[src/rtl/cpu_boot_ctrl.sv]
// Boot sequencer: holds the cpu in reset, streams a length-prefixed program into the
// instruction ROM from address 0, then releases the cpu and counts run cycles.
module cpu_boot_ctrl #(
  parameter int unsigned DW     = 16,
  parameter int unsigned PW     = 14,
  parameter int unsigned TO_CYC = 1024
) (
  input  logic          clk50m,
  input  logic          rst_n,
  input  logic          load_start,
  input  logic          stop_req,
  input  logic          s_valid,
  input  logic [DW-1:0] s_data,
  output logic          s_ready,
  output logic          rom_we,
  output logic [PW-1:0] rom_addr,
  output logic [DW-1:0] rom_wdata,
  output logic          cpu_rst_n,
  output logic          busy,
  output logic          done,
  output logic          err,
  output logic [31:0]   run_cycles
);

  // Index is one bit wider than the ROM address so a full-capacity load can be counted.
  localparam int unsigned IW      = PW + 1;
  localparam int unsigned CAP     = 32'd1 << PW;
  localparam int unsigned TW      = (TO_CYC < 2) ? 1 : $clog2(TO_CYC + 1);
  localparam int unsigned TO_LAST = (TO_CYC == 0) ? 0 : TO_CYC - 1;

  typedef enum logic [2:0] {
    ST_IDLE,
    ST_LEN,
    ST_LOAD,
    ST_DRAIN,
    ST_RUN
  } state_e;

  state_e          state_q, state_d;
  logic [IW-1:0]   len_q, len_d;
  logic [IW-1:0]   idx_q, idx_d;
  logic [TW-1:0]   idle_cnt_q, idle_cnt_d;
  logic            s_ready_q, s_ready_d;
  logic            rom_we_q, rom_we_d;
  logic [PW-1:0]   rom_addr_q, rom_addr_d;
  logic [DW-1:0]   rom_wdata_q, rom_wdata_d;
  logic            cpu_rst_n_q, cpu_rst_n_d;
  logic            busy_q, busy_d;
  logic            done_q, done_d;
  logic            err_q, err_d;
  logic [31:0]     run_cycles_q, run_cycles_d;
  logic            xfer;
  logic            timeout_hit;

  assign xfer        = s_valid && s_ready_q;
  assign timeout_hit = (TO_CYC != 0) && !xfer && (idle_cnt_q == TW'(TO_LAST));

  // Next-state and next-output logic.
  always_comb begin
    state_d      = state_q;
    len_d        = len_q;
    idx_d        = idx_q;
    idle_cnt_d   = idle_cnt_q;
    rom_we_d     = 1'b0;
    rom_addr_d   = rom_addr_q;
    rom_wdata_d  = rom_wdata_q;
    done_d       = done_q;
    err_d        = err_q;
    run_cycles_d = run_cycles_q;

    case (state_q)
      ST_IDLE: begin
        if (load_start) begin
          state_d      = ST_LEN;
          done_d       = 1'b0;
          err_d        = 1'b0;
          run_cycles_d = 32'd0;
          idle_cnt_d   = TW'(0);
        end
      end
      ST_LEN: begin
        if (xfer) begin
          idle_cnt_d = TW'(0);
          if (s_data == '0 || 32'(s_data) > CAP) begin
            err_d   = 1'b1;
            state_d = ST_IDLE;
          end else begin
            len_d   = IW'(s_data);
            idx_d   = IW'(0);
            state_d = ST_LOAD;
          end
        end else if (timeout_hit) begin
          err_d   = 1'b1;
          state_d = ST_IDLE;
        end else begin
          idle_cnt_d = idle_cnt_q + TW'(1);
        end
      end
      ST_LOAD: begin
        if (xfer) begin
          idle_cnt_d  = TW'(0);
          rom_we_d    = 1'b1;
          rom_addr_d  = PW'(idx_q);
          rom_wdata_d = s_data;
          idx_d       = idx_q + IW'(1);
          if (idx_q + IW'(1) == len_q) state_d = ST_DRAIN;
        end else if (timeout_hit) begin
          err_d   = 1'b1;
          state_d = ST_IDLE;
        end else begin
          idle_cnt_d = idle_cnt_q + TW'(1);
        end
      end
      ST_DRAIN: state_d = ST_RUN;
      ST_RUN: begin
        if (run_cycles_q != 32'hFFFF_FFFF) run_cycles_d = run_cycles_q + 32'd1;
        // A simultaneous reload request takes priority over stop.
        if (load_start) begin
          state_d      = ST_LEN;
          done_d       = 1'b0;
          err_d        = 1'b0;
          run_cycles_d = 32'd0;
          idle_cnt_d   = TW'(0);
        end else if (stop_req) begin
          state_d = ST_IDLE;
          done_d  = 1'b1;
        end
      end
      default: state_d = ST_IDLE;
    endcase

    s_ready_d   = (state_d == ST_LEN) || (state_d == ST_LOAD);
    busy_d      = (state_d == ST_LEN) || (state_d == ST_LOAD) || (state_d == ST_DRAIN);
    cpu_rst_n_d = (state_d == ST_RUN);
  end

  always_ff @(posedge clk50m or negedge rst_n) begin
    if (!rst_n) begin
      state_q      <= ST_IDLE;
      len_q        <= '0;
      idx_q        <= '0;
      idle_cnt_q   <= '0;
      s_ready_q    <= 1'b0;
      rom_we_q     <= 1'b0;
      rom_addr_q   <= '0;
      rom_wdata_q  <= '0;
      cpu_rst_n_q  <= 1'b0;
      busy_q       <= 1'b0;
      done_q       <= 1'b0;
      err_q        <= 1'b0;
      run_cycles_q <= 32'd0;
    end else begin
      state_q      <= state_d;
      len_q        <= len_d;
      idx_q        <= idx_d;
      idle_cnt_q   <= idle_cnt_d;
      s_ready_q    <= s_ready_d;
      rom_we_q     <= rom_we_d;
      rom_addr_q   <= rom_addr_d;
      rom_wdata_q  <= rom_wdata_d;
      cpu_rst_n_q  <= cpu_rst_n_d;
      busy_q       <= busy_d;
      done_q       <= done_d;
      err_q        <= err_d;
      run_cycles_q <= run_cycles_d;
    end
  end

  assign s_ready    = s_ready_q;
  assign rom_we     = rom_we_q;
  assign rom_addr   = rom_addr_q;
  assign rom_wdata  = rom_wdata_q;
  assign cpu_rst_n  = cpu_rst_n_q;
  assign busy       = busy_q;
  assign done       = done_q;
  assign err        = err_q;
  assign run_cycles = run_cycles_q;

endmodule
[config.mk]
export PLATFORM = asap7
export DESIGN_NAME = cpu_boot_ctrl
export DESIGN_NICKNAME = d
export VERILOG_FILES = /design/src/rtl/cpu_boot_ctrl.sv
export SDC_FILE = /design/constraint.sdc
export NUM_CORES = 1
export LEC_CHECK = 0
export BUFFER_PORTS_ARGS = -buffer_cell BUFx2_ASAP7_75t_R
export CAP_MARGIN = 0
export CORE_ASPECT_RATIO = 1.5
export CORE_MARGIN = 2
export CORE_UTILIZATION = 45
export CORNER = BC
export CTS_BUF_LIST = BUFx16f_ASAP7_75t_R
export DETAILED_ROUTE_END_ITERATION = 10
export HOLD_SLACK_MARGIN = 5.0
export PLACE_DENSITY = 0.79
export SLEW_MARGIN = 25
export SYNTH_ARGS = -nofsm -noshare
export SYNTH_HDL_FRONTEND = slang
export SYNTH_SLANG_ARGS = --single-unit
[constraint.sdc]
# times in ps, capacitances in fF
create_clock -name clk50m -period 230 [get_ports clk50m]
set_clock_uncertainty 5 [all_clocks]
set_input_delay 11.5 -clock clk50m [delete_from_list [all_inputs] [get_ports clk50m]]
set_output_delay 11.5 -clock clk50m [all_outputs]
set_load 2 [all_outputs]
[asap7_excerpts/config.mk]
# Some lines of asap7/config.mk
# A value set with ?= is a default, which the design's own settings replace.
export DONT_USE_CELLS          = *x1p*_ASAP7* *xp*_ASAP7*
export DONT_USE_CELLS          += SDF* ICG*
export PLACE_DENSITY ?= 0.60
export MIN_ROUTING_LAYER       ?= M2
export MIN_CLK_ROUTING_LAYER   ?= M4
export MAX_ROUTING_LAYER       ?= M7
[asap7_excerpts/tech.lef]
# Some lines of asap7/lef/asap7_tech_1x_201209.lef
LAYER M2
  TYPE ROUTING ;
  DIRECTION HORIZONTAL ;
  WIDTH 0.018 ;
  PITCH 0.045 0.036 ;
END M2
LAYER M3
  TYPE ROUTING ;
  DIRECTION VERTICAL ;
  PITCH 0.036 ;
  WIDTH 0.018 ;
END M3
LAYER M4
  TYPE ROUTING ;
  DIRECTION HORIZONTAL ;
  PITCH 0.048 ;
  WIDTH 0.024 ;
END M4
LAYER M5
  TYPE ROUTING ;
  DIRECTION VERTICAL ;
  PITCH 0.048 ;
  WIDTH 0.024 ;
END M5
LAYER M6
  TYPE ROUTING ;
  DIRECTION HORIZONTAL ;
  PITCH 0.064 ;
  WIDTH 0.032 ;
END M6
LAYER M7
  TYPE ROUTING ;
  DIRECTION VERTICAL ;
  PITCH 0.064 ;
  WIDTH 0.032 ;
  TYPE ROUTING ;
  DIRECTION VERTICAL ;
END M7
# Some lines of asap7/lef/asap7sc7p5t_28_R_1x_220121a.lef
SITE asap7sc7p5t
  CLASS CORE ;
  SIZE 0.054 BY 0.270 ;
END asap7sc7p5t
[asap7_excerpts/setRC.tcl]
# Some lines of asap7/setRC.tcl
# Resistance in kohm and capacitance in fF, per um of wire. Final timing uses extracted values instead.
set_layer_rc -layer M2 -resistance 4.62311E-02 -capacitance 1.84542E-01
set_layer_rc -layer M3 -resistance 3.63251E-02 -capacitance 1.53955E-01
set_layer_rc -layer M4 -resistance 2.03083E-02 -capacitance 1.89434E-01
set_layer_rc -layer M5 -resistance 1.93005E-02 -capacitance 1.71593E-01
set_layer_rc -layer M6 -resistance 1.18619E-02 -capacitance 1.76146E-01
set_layer_rc -layer M7 -resistance 1.25311E-02 -capacitance 1.47030E-01
set_wire_rc -signal -resistance 3.23151E-02 -capacitance 1.73323E-01
set_wire_rc -clock -resistance 5.13971E-02 -capacitance 1.44549E-01
[asap7_excerpts/cells.lib]
/* An excerpt, not the whole library; the values are those that the flow read. Cells: for some kinds
   of gate, the type with the most instances after synthesis (run 1). It also covers part of the
   worst setup path after synthesis (run 1). Some of that path's arcs have their delay table, in
   full. Units and nominal conditions, the same in each file, are given once. Everything else is
   left out. */
/* asap7/lib/NLDM/asap7sc7p5t_AO_RVT_FF_nldm_211120.lib.gz */
library (asap7sc7p5t_AO_RVT_FF_nldm_211120) {
  delay_model : table_lookup;
  capacitive_load_unit (1,ff);
  leakage_power_unit : "1pW";
  time_unit : "1ps";
  voltage_unit : "1V";
  nom_temperature : 0;
  nom_voltage : 0.77;
  operating_conditions (PVT_0P77V_0C) {
    process : 1;
    temperature : 0;
    voltage : 0.77;
  }
  lu_table_template (delay_template_7x7_x1) {
    variable_1 : input_net_transition;
    variable_2 : total_output_net_capacitance;
  }
  cell (AO21x1_ASAP7_75t_R) {
    area : 0.08748;
    leakage_power () {
      value : 82.0151;
    }
    pin (Y) {
      direction : output;
      function : "(A1 * A2) + (B)";
      timing () {
        related_pin : "A2";
        timing_sense : positive_unate;
        timing_type : combinational;
        cell_fall (delay_template_7x7_x1) {
          index_1 ("5, 10, 20, 40, 80, 160, 320");
          index_2 ("0.72, 1.44, 2.88, 5.76, 11.52, 23.04, 46.08");
          values ( \
            "13.5205, 15.6911, 19.4653, 26.3651, 39.7711, 66.3741, 119.53", \
            "14.8948, 17.0571, 20.8193, 27.7271, 41.1169, 67.7302, 120.902", \
            "17.4909, 19.6835, 23.4778, 30.3877, 43.7983, 70.4115, 123.585", \
            "21.1703, 23.4258, 27.2584, 34.3194, 47.8001, 74.4034, 127.569", \
            "26.5069, 28.8672, 32.8303, 39.9146, 53.4545, 80.2446, 133.423", \
            "34.1768, 36.7735, 40.9373, 48.097, 61.5962, 88.3598, 141.811", \
            "45.7735, 48.6897, 53.2838, 60.7222, 74.4077, 100.927, 154.238" \
          );
        }
      }
    }
    pin (A1) {
      direction : input;
      capacitance : 0.620008;
    }
    pin (A2) {
      direction : input;
      capacitance : 0.634173;
    }
    pin (B) {
      direction : input;
      capacitance : 0.634463;
    }
  }
}
/* asap7/lib/NLDM/asap7sc7p5t_INVBUF_RVT_FF_nldm_220122.lib.gz */
library (asap7sc7p5t_INVBUF_RVT_FF_nldm_211120) {
  cell (INVx1_ASAP7_75t_R) {
    area : 0.04374;
    leakage_power () {
      value : 32.6162;
    }
    pin (Y) {
      direction : output;
      function : "!A";
    }
    pin (A) {
      direction : input;
      capacitance : 0.683716;
    }
  }
}
/* asap7/lib/NLDM/asap7sc7p5t_SIMPLE_RVT_FF_nldm_211120.lib.gz */
library (asap7sc7p5t_SIMPLE_RVT_FF_nldm_250407) {
  lu_table_template (delay_template_7x7) {
    variable_1 : input_net_transition;
    variable_2 : total_output_net_capacitance;
  }
  cell (NAND2x1_ASAP7_75t_R) {
    area : 0.08748;
    pin (Y) {
      direction : output;
      function : "(!A) + (!B)";
      timing () {
        related_pin : "A";
        timing_sense : negative_unate;
        timing_type : combinational;
        cell_rise (delay_template_7x7) {
          index_1 ("5, 10, 20, 40, 80, 160, 320");
          index_2 ("0.72, 1.44, 2.88, 5.76, 11.52, 23.04, 46.08");
          values ( \
            "7.75494, 9.7572, 13.6493, 21.2951, 36.4812, 66.7706, 127.311", \
            "9.39398, 11.4082, 15.3268, 23.0008, 38.2052, 68.507, 129.047", \
            "12.2943, 14.6909, 18.764, 26.4519, 41.6977, 72.0438, 132.584", \
            "16.4925, 19.5726, 24.8797, 33.49, 48.736, 79.0879, 139.679", \
            "22.6271, 26.6672, 33.6571, 44.9163, 62.784, 93.2773, 153.858", \
            "31.9254, 37.2873, 46.4897, 61.2265, 84.8613, 121.191, 182.38", \
            "47.13, 54.009, 65.6682, 85.2453, 116.418, 164.373, 238.201" \
          );
        }
      }
    }
    pin (A) {
      direction : input;
      capacitance : 1.07898;
    }
    pin (B) {
      direction : input;
      capacitance : 1.08055;
    }
  }
  cell (NOR2x1_ASAP7_75t_R) {
    area : 0.08748;
    cell_leakage_power : 45.8729;
    leakage_power () {
      value : 45.8729;
    }
    pin (Y) {
      direction : output;
      function : "(!A * !B)";
    }
    pin (A) {
      direction : input;
      capacitance : 1.08944;
    }
    pin (B) {
      direction : input;
      capacitance : 1.10419;
    }
  }
  cell (OR3x1_ASAP7_75t_R) {
    area : 0.08748;
    cell_leakage_power : 72.8067;
    leakage_power () {
      value : 72.8067;
    }
    pin (Y) {
      direction : output;
      function : "(A) + (B) + (C)";
    }
    pin (A) {
      direction : input;
      capacitance : 0.653695;
    }
    pin (B) {
      direction : input;
      capacitance : 0.613187;
    }
    pin (C) {
      direction : input;
      capacitance : 0.646268;
    }
  }
}
/* asap7/lib/NLDM/asap7sc7p5t_SEQ_RVT_FF_nldm_220123.lib */
library (asap7sc7p5t_SEQ_RVT_FF_nldm_220123) {
  cell (DFFASRHQNx1_ASAP7_75t_R) {
    area : 0.37908;
    leakage_power () {
      value : 190.671;
    }
    pin (QN) {
      direction : output;
      function : "IQN";
    }
    pin (CLK) {
      direction : input;
      capacitance : 0.503152;
    }
    pin (D) {
      direction : input;
      capacitance : 0.623429;
    }
    pin (RESETN) {
      direction : input;
      capacitance : 0.802909;
    }
    pin (SETN) {
      direction : input;
      capacitance : 1.16446;
    }
    ff (IQN,IQNN) {
      clear : "!SETN";
      clocked_on : "CLK";
      next_state : "!D";
      preset : "!RESETN";
    }
  }
}
**Word level (Yosys, flattened, before mapping)**

Index checks and enable logic that the tools add are counted.

- Flip-flop bits (word level): 112
- Input bits: 21
- Output and inout bits: 68
- Word-level logic and storage cells: 92

- $add $sub $neg: 3
- Order comparisons: 1
- Eq/ne operators: 21
- Muxes and demuxes: 32
- Bitwise logic cells: 1
- Reductions and logical operators: 21

Operator list:

| kind | number |
|---|---|
| 32-bit 2-to-1 mux | 3 |
| 32-bit one-hot mux with 2 select lines | 1 |
| 15-bit 2-to-1 mux | 3 |
| 11-bit 2-to-1 mux | 3 |
| 32-bit by 1-bit adder with 32-bit output (second input constant) | 1 |
| 32-bit != test (second input constant) | 1 |
| 15-bit one-hot mux with 2 select lines | 1 |
| 11-bit one-hot mux with 2 select lines | 1 |
| 3-bit 2-to-1 mux | 7 |
| 16-bit by 15-bit > comparator with 1-bit output (second input constant) | 1 |
| 16-bit zero test | 1 |
| 15-bit by 1-bit adder with 15-bit output (second input constant) | 1 |
| 15-bit == test | 1 |
| 3-bit one-hot mux with 5 select lines | 1 |
| 3-bit by 2-bit == test with 1-bit output (second input constant) | 4 |
| 3-bit != test (second input constant) | 4 |
| 3-bit AND reduction | 4 |
| 11-bit by 1-bit adder with 11-bit output (second input constant) | 1 |
| 11-bit by 10-bit == test with 1-bit output (second input constant) | 1 |
| 2-bit != test (second input constant) | 5 |
| 1-bit 2-to-1 mux | 9 |
| 4-bit AND reduction | 2 |
| 3-bit by 1-bit == test with 1-bit output (second input constant) | 2 |
| 3-bit == test (second input constant) | 2 |
| other kinds (13) | 19 |

**Depth between registers and ports, before layout**

Gate-level depths: netlist (run 1).

- Depth in word-level cells: 9
- Gate-level depth with buffers: 10
- Mapped depth without buffers: 6

**Worst setup path after synthesis (run 1)**

Ideal clock, no wire load.

- Kind: register to register
- From: reg run_cycles_q[3], in the netlist run_cycles[3]
- To: reg run_cycles_q[27], in the netlist run_cycles[27]
- Library setup time: 14.9 ps
- Arrival time: 240.8 ps
- Data required time: 210.1 ps
- Slack: -30.7 ps
- Cell stages (with the launch flop): 11
- Buffers on the path: 4
- Clock period less this slack: 260.7 ps
- Cells stage by stage: DFFASRHQNx1 > OR4x1 > BUFx3 > OR3x1 > BUFx3 > OR3x1 > AO21x1 > BUFx2 > BUFx6f > AO21x1 > NAND2x1

- Cells in the longest elaborated chain, start to end: 4
- Elaborated cells between the ends (all ways): 7
- Those cells by class: add/sub: 1; eq/ne: 2; mux: 3; reduce/logical: 1

Ends and longest elaborated chain:

| element | RTL line | text |
|---|---|---|
| start, declared | 51 | `logic [31:0] run_cycles_q, run_cycles_d;` |
| start signal, assigned | 165 | `run_cycles_q <= run_cycles_d;` |
| 32-bit by 1-bit adder with 32-bit output | 116 | `if (run_cycles_q != 32'hFFFF_FFFF) run_cycles_d = run_cycles_q + 32'd1;` |
| 32-bit 2-to-1 mux | 116 |  |
| 32-bit 2-to-1 mux | 118 | `if (load_start) begin` |
| 32-bit one-hot mux with 2 select lines | 71 | `case (state_q)` |

Parallel ways exist; a longest one is shown, timed or not. The select of a mux whose other input is x is not followed.
A chain may end at the register's enable or synchronous reset.

**Final worst setup path (run 1)**

- From: reg idx_q[2]
- To: reg state_q[0]

- Cells in the longest elaborated chain, start to end: 5

Ends and longest elaborated chain:

| element | RTL line | text |
|---|---|---|
| start, declared | 41 | `logic [IW-1:0] idx_q, idx_d;` |
| start signal, assigned | 155 | `idx_q <= idx_d;` |
| 15-bit by 1-bit adder with 15-bit output | 106 | `if (idx_q + IW'(1) == len_q) state_d = ST_DRAIN;` |
| 15-bit == test | 106 |  |
| 3-bit 2-to-1 mux | 106 |  |
| 3-bit 2-to-1 mux | 100 | `if (xfer) begin` |
| 3-bit one-hot mux with 5 select lines | 71 |  |
| net state_d[0] | 39 | `state_e state_q, state_d;` |
| end signal, assigned | 153 | `state_q <= state_d;` |
| end, declared | 39 |  |

The timed path passes the listed nets, and every way through them passes these cells.

**The excerpt's cells in the synthesized netlist (run 1)**

Cells by type:

| cell type | number | area (µm²) |
|---|---|---|
| DFFASRHQNx1 | 111 | 42.078 |
| INVx1 | 95 | 4.155 |
| AO21x1 | 69 | 6.036 |
| NOR2x1 | 34 | 2.974 |
| OR3x1 | 33 | 2.887 |
| NAND2x1 | 32 | 2.799 |
| types not in the excerpt (29) | 268 | 29.189 |
| total | 642 | 90.119 |

**Slew, load and delay along the worst setup path after synthesis (run 1)**

Ideal clock, no wire load.

- Kind: register to register
- Launch clock arrival: 0.0 ps

Arc by arc:

| cell type | timing arc | transitions | input slew (ps) | fanout | load capacitance (fF) | cell delay (ps) | arrival at the output (ps) |
|---|---|---|---|---|---|---|---|
| DFFASRHQNx1 | CLK->QN | rise->fall | 0.0 | 3 | 2.69 | 44.4 | 44.4 |
| OR4x1 | D->Y | fall->fall | 25.8 | 1 | 0.69 | 28.4 | 72.8 |
| BUFx3 | A->Y | fall->fall | 9.9 | 8 | 5.76 | 18.1 | 90.9 |
| OR3x1 | A->Y | fall->fall | 12.8 | 1 | 0.69 | 19.9 | 110.8 |
| BUFx3 | A->Y | fall->fall | 8.4 | 10 | 7.14 | 18.8 | 129.5 |
| OR3x1 | A->Y | fall->fall | 15.0 | 4 | 3.40 | 28.8 | 158.3 |
| AO21x1 | A2->Y | fall->fall | 21.4 | 1 | 0.58 | 17.3 | 175.7 |
| BUFx2 | A->Y | fall->fall | 6.9 | 9 | 6.21 | 20.6 | 196.2 |
| BUFx6f | A->Y | fall->fall | 18.4 | 10 | 8.41 | 18.8 | 215.0 |
| AO21x1 | A1->Y | fall->fall | 10.8 | 1 | 1.05 | 17.0 | 232.0 |
| NAND2x1 | A->Y | fall->rise | 9.0 | 1 | 0.62 | 8.8 | 240.8 |

- Arrival time: 240.8 ps
- Data required time: 210.1 ps
- Slack: -30.7 ps

==> results of run 1 <==
[state kept, by name, summed over array words and instances (netlist names)]
name        count
done            1
len_q          15
rom_addr       14
rom_we          1
busy            1
run_cycles     32
cpu_rst_n       1
err             1
idx_q          15
idle_cnt_q     11
rom_wdata      16
state_q         2
s_ready         1
[layer usage]
layer | vias up | track usage
M3 | 388 | 0.179
M6 | 0 | 0
M7 | - | 0
M1 | 2706 | -
M4 | 47 | 0.0246
M5 | 0 | 0.0139
M2 | 3929 | 0.144
[cell type report]
cell class                      instances  area, sq um  share of cell area
Sequential cell                       111         42.1               0.352
Multi-Input combinational cell        396         40.9               0.342
Timing Repair Buffer                  251         20.8               0.174
Tie cell                              111         4.86              0.0406
Inverter                               95         4.16              0.0347
Tap cell                              126         3.67              0.0307
Clock buffer                            9         2.89              0.0241
Clock inverter                          5        0.262             0.00219
[report_power, final]
| group | total (uW) | switching, uW | internal (uW) |
|---|---|---|---|
| Clock | 627 | 266 | 361 |
| Combinational | 1690 | 773 | 919 |
| Sequential | 1090 | 152 | 939 |
[critical path, stage by stage, from the launching register on]
cell and delay, ps:
DFFASRHQNx1 52, OR5x1 43, BUFx3 21, OA31x2 18, AO211x2 17, AO32x1 22
OR5x1 38, NAND2x1 10
[layout by cell type (no fill, tap or decap), types with 2 or more instances in the layout]
master and count:
XOR2x2 9, OR4x1 25, BUFx5 2, BUFx3 95, AO21x1 68, BUFx2 139
OR3x4 2, NOR3x1 2, OA21x2 32, OAI21x1 32, AOI22x1 2, OR2x2 14
OR3x1 33, XNOR2x2 16, NAND2x1 31, INVx1 97, BUFx16f 9, INVx2 3
AND2x2 22, OAI22x1 3, NOR2x1 33, OR5x1 12, TIEHIx1 111, AO32x1 11
AOI21x1 20, AND4x1 6, BUFx6f 14, DFFASRHQNx1 111, OR4x2 2, AND3x1 9
[logic make-up (layout without fill, tap and decap cells)]
family,count (synthesis),count (layout)
xor+xnor,25,25
buf+inv,134,360
simple gates,198,198
other cells,1,111
compound gates,173,173
flops,111,111
[final timing paths]
check / start / to / slack (ps) / cells after the start
min: s_data[10] / rom_wdata[10] / 5 / 4
min in group asynchronous: rst_n / run_cycles[13] / 10 / 4
min reg2reg: rom_addr[12] / rom_addr[12] / 35 / 1
max reg2reg: idx_q[2] / state_q[0] / -14 / 7
max: idx_q[2] / state_q[0] / -14 / 7
max in group asynchronous: rst_n / idle_cnt_q[2] / 150 / 5
[synth_stat cells (all sizes together) (3+ instances only)]
master and number:
DFFASRHQN 111, INV 95, AO21 69, BUF 39, OR3 36, NOR2 34
NAND2 32, OA21 32, OAI21 32, OR4 27, AND2 23, AOI21 20
XNOR2 16, OR2 15, OR5 13, AO32 11, AND3 9, XOR2 9
AND4 6, OAI22 3
[stage by stage]
stage | setup TNS, ps | hold WS, ps | cell area [sq um]
final | -38.6 | 5.09 | 120
after global routing | -128 | 6.48 | 120
after CTS | -23.3 | 5.82 | 119
after detailed placement | -64.0 | 24.0 | 111
after global placement | -46.5 | 23.6 | 111
after floorplan | -463 | -10.4 | 95.2
[repair_timing]
item	CTS	global route
hold buffers	50	0
hold endpoints to repair	64	0
cloned	1	2
endpoints found under the setup margin	24	44
pin swaps	12	16
setup buffers	8	4
gates resized for setup	2	13
==> metrics.yaml, run 1 <==
clocking:
  cts_buffer_depth: 2
  cts_tree: "built"
  clk_latency_ps: 41
  htree_levels: 3
  cts_root_buf: "BUFx16f"
  cts.sinks: 111
  cts_buffers: 9
  cts.clk_slew.worst_paths_ps: 11
layout:
  fin_cells: 1104
  diodes: 0
  final_core_util: 0.612
  fillerInstances: 945
  drive_gt1_frac: 0.378
  finalNetCount: 996
  syn_to_final_growth_pct: 32.8
status:
  violations: "setup timing"
  status: "complete, but fails checks"
synthesis:
  yosys_warnings: 1
  synth-seq-cells: 111
  async_flop_share: 1.00
  yosysTopAreaCellShare: 0.467
  syn_area_sq_um: 90.1
  synth_area_leaders: "DFFASRHQNx1 47%, AO21x1 6.7%, INVx1 4.6%, OAI21x1 4.1%, OA21x2 3.6%"
  synth_comb_area_leader: "simple AND/OR/NAND/NOR gates"
  avgSynthCellArea_sq_um: 0.140
  synth_xor_area_frac: 0.0445
  ys_types: 35
  synth_adder_area_share: 0
  synth-simple-area-share: 0.206
  syn_inst: 642
  yosys_most_used_dff: "DFFASRHQNx1"
  yosysSeqAreaShare: 0.467
  synth_compound_area_frac: 0.201
  synth_top_area_cell: "DFFASRHQNx1"
die:
  die_w_um: 15.6
  start_util: 0.461
  pin_count: 89
  core_sq_um: 196
  fp-row-count: 63
  dieArea_sq_um: 332
  dieHeight_um: 21.3
worst_setup_path:
  cp.arrival_ps: 262
  setup.worst_path.class: "reg -> reg"
  cp.required_ps: 248
  worst_setup_path_end_kind: "flop"
  worst_setup_path_start_kind: "flop"
  crit_fanout: 5
place:
  io_buffer_count: 88
  place.detailed.hpwl_um: 1550
  place_congestion: 0.534
  numPlacedInstances: 1025
  post-place-ws_ps: -18.4
drt:
  drt-m2-wl_um: 664
  viasPerCell: 6.40
  drc: 0
  top_layer: "M5"
  dr_wl_m4_um: 181
  wire_per_inst_um: 1.87
  vias: 7070
  first_pass_iters: 4
  ant_nets: 0
  drt_iter0_markers: 147
  wl_m3_um: 1180
  routed_wirelength_um: 2060
power:
  leakage_uw: 0.0683
  power_density_nw_per_um2: 28500
  power_uw: 3410
  ir_drop_uv: 8570
timing:
  setup_slack_ps: -14.3
  fmax_mhz: 4090
  rsz0062_at_grt: "yes"
  fin_crit_ps: 244
  finalSetupViolCount: 9
  slew_headroom: 0.799
  max_slew.worst_pin.slew_ps: 64.5
  hold_violations: 0
  slew_violations: 0
  finalCritPeriodShare: 1.06
grt:
  overflow: 0
  grt_first_pass_wirelength_um: 3330
  grt_pass1_vias: 6753
  grt_max_degree: 37
  grt.total_usage: 0.0755
run:
  cap_viol_max_count: 0
hold_path:
  hp-class: "in -> reg"
No activity file was read; power rests on OpenSTA's default activity.
==> run 2, diff against run 1 <==
--- a/config.mk
+++ b/config.mk
@@ -14,8 +14,10 @@
 export CTS_BUF_LIST = BUFx16f_ASAP7_75t_R
 export DETAILED_ROUTE_END_ITERATION = 10
 export HOLD_SLACK_MARGIN = 5.0
+export MAX_ROUTING_LAYER = M5
 export PLACE_DENSITY = 0.79
 export SLEW_MARGIN = 25
 export SYNTH_ARGS = -nofsm -noshare
 export SYNTH_HDL_FRONTEND = slang
 export SYNTH_SLANG_ARGS = --single-unit
+export TNS_END_PERCENT = 10
==> constraint.sdc (replaced) <==
# times in ps, capacitances in fF
create_clock -name clk50m -period 224 [get_ports clk50m]
set_clock_uncertainty 5 [all_clocks]
set_input_delay 11.2 -clock clk50m [delete_from_list [all_inputs] [get_ports clk50m]]
set_output_delay 11.2 -clock clk50m [all_outputs]
set_load 2 [all_outputs]
==> metrics.yaml, run 2 (synthesis results as in run 1) <==
clocking:
  clk_latency_ps: 40  # about the same
  cts_buffer_depth: 2  # unchanged
  cts_root_buf: "BUFx16f"
  cts_tree: "built"
  htree_levels: 3  # unchanged
  cts_buffers: 9  # unchanged
  cts.sinks: 111  # unchanged
  cts.clk_slew.worst_paths_ps: 11  # about the same
layout:
  final_cell_mix: "143 x BUFx2, 111 x DFFASRHQNx1, 111 x TIEHIx1"
  fillerInstances: 977  # +3.4%
  final_common_cell: "BUFx2"
  drive_gt1_frac: 0.384  # +0.00582
  largest_reg_flops: 32  # unchanged
  finalNetCount: 1000  # +0.40%
  syn_to_final_growth_pct: 33.5
  diodes: 0  # unchanged
timing:
  finalCritPeriodShare: 1.08  # +0.0228
  max_slew.worst_pin.slew_ps: 93.1  # +28.6 ps
  slew_headroom: 0.709  # -0.0894
  slew_violations: 0  # unchanged
  whs_ps: 8.11  # +3.02 ps
  setup_slack_ps: -19.0  # -4.73 ps
  finalSetupTns_ps: -195  # -156 ps
  fin_crit_ps: 243  # -1.27 ps
  finalSetupViolCount: 31  # +22
  rsz0062_at_grt: "yes"
  fmax_mhz: 4120  # +0.52%
  hold_violations: 0  # unchanged
drt:
  drt_iter0_markers: 149  # +1.4%
  routed_wirelength_um: 2090  # +1.2%
  drt-m2-wl_um: 670  # +0.90%
  vias: 7067  # -0.042%
  drc: 0  # unchanged
  wire_per_inst_um: 1.88  # +0.67%
  first_pass_iters: 4  # unchanged
  viasPerCell: 6.37  # -0.58%
  wl_m3_um: 1200  # +1.4%
  dr_wl_m4_um: 159  # -12%
  ant_nets: 0  # unchanged
status:
  violations: "setup timing"
  status: "complete, but fails checks"
worst_setup_path:
  worst_setup_path_start_kind: "flop"
  cp.arrival_ps: 261  # about the same
  worst_setup_path_end_kind: "flop"
  crit_fanout: 6  # +1
  setup.worst_path.class: "reg -> reg"
  cp.required_ps: 242  # -6 ps
hold_path:
  hp-class: "in -> reg"
power:
  share_seq_of_total_power: 0.316  # -0.004
  leakage_uw: 0.0690  # +0.99%
  p_int_uw: 2290  # +3.2%
  p_comb_frac: 0.494  # -0.002
  sw_frac_of_total: 0.353  # +0.00396
  clock_power_share: 0.191  # +0.007
  power_density_nw_per_um2: 29400  # +3.3%
  ir_drop_uv: 8950  # +4.5%
  switching_power_uw: 1250  # +5.0%
grt:
  grt_max_degree: 44  # +19%
  grt.total_usage: 0.100  # +0.0246
  grt_first_pass_wirelength_um: 3350  # +0.75%
  overflow: 0  # unchanged
  grt_pass1_vias: 6640  # -1.7%
die:
  dieArea_sq_um: 332  # unchanged
  dieHeight_um: 21.3  # unchanged
  fp-row-count: 63  # unchanged
  start_util: 0.461  # unchanged
  pin_count: 89  # unchanged
  die_w_um: 15.6  # unchanged
  core_sq_um: 196  # unchanged
run:
  cap_viol_max_count: 0  # unchanged
place:
  io_buffer_count: 88  # unchanged
  post-place-ws_ps: -17.7  # +0.694 ps
  place_congestion: 0.607  # +14%
  place.detailed.hpwl_um: 1570  # +0.91%
[run 2: cell type report]
cell class,count,area [sq um],share of cell area
well taps,126,3.67,0.0305
flip-flops and latches,111,42.1,0.350
repair buffers,255,21.4,0.178
clock inverters,7,0.496,0.00412
tie cells,111,4.86,0.0404
clock buffers,9,2.89,0.0240
inverters,95,4.17,0.0347
multi-input cells,396,40.8,0.339
[run 2: critical path, cell delays in order (launching register included)]
cell	delay (ps)
DFFASRHQNx1	42
BUFx6f	17
OR5x1	39
BUFx3	20
OA31x2	17
AO211x2	16
AO32x1	22
OR5x1	38
NAND2x1	10
[run 2: worst paths after layout]
check,from,endpoint,slack (ps),cells past startpoint
setup reg to reg,idx_q[0],state_q[0],-19,8
max in group asynchronous,rst_n,run_cycles[9],166,4
setup / recovery,idx_q[0],state_q[0],-19,8
hold / removal,s_data[15],rom_wdata[15],8,4
hold reg to reg,err,err,35,1
min in group asynchronous,rst_n,idle_cnt_q[8],11,4
[run 2: repair_timing]
item / CTS / global route
gates resized for setup: 3 / 5
setup buffers: 8 / 3
hold endpoints to repair: 58 / 0
gates cloned: 1 / 1
hold buffers: 54 / 0
pin swaps: 35 / 16
endpoints found under the setup margin: 32 / 53
[run 2: through the flow]
step	area (sq um)	std cells	util	power, uW
2_1_floorplan	95.0	752	-	2350
3_3_place_gp	112	1028	0.571	2790
3_5_place_dp	112	1028	0.571	2800
4_1_cts	120	1106	0.612	3540
5_1_grt	120	1110	0.615	3660
6_report	120	1110	0.615	3540
[run 2: power groups by stage]
stage	Combinational, uW	Sequential, uW	Clock [uW]
finish	1750	1120	675
global route	1830	1130	702
CTS	1740	1120	677
detailed placement	1670	1130	0
global placement	1660	1130	0
floorplan	1210	1140	0
[run 2: metal layers]
metal,up-vias,part of all wire,GRT usage
M7,-,0,-
M6,0,0,-
M5,0,0.028,0.0190
M4,57,0.076,0.0214
M3,375,0.57,0.180
M2,3919,0.32,0.149
M1,2716,-,-
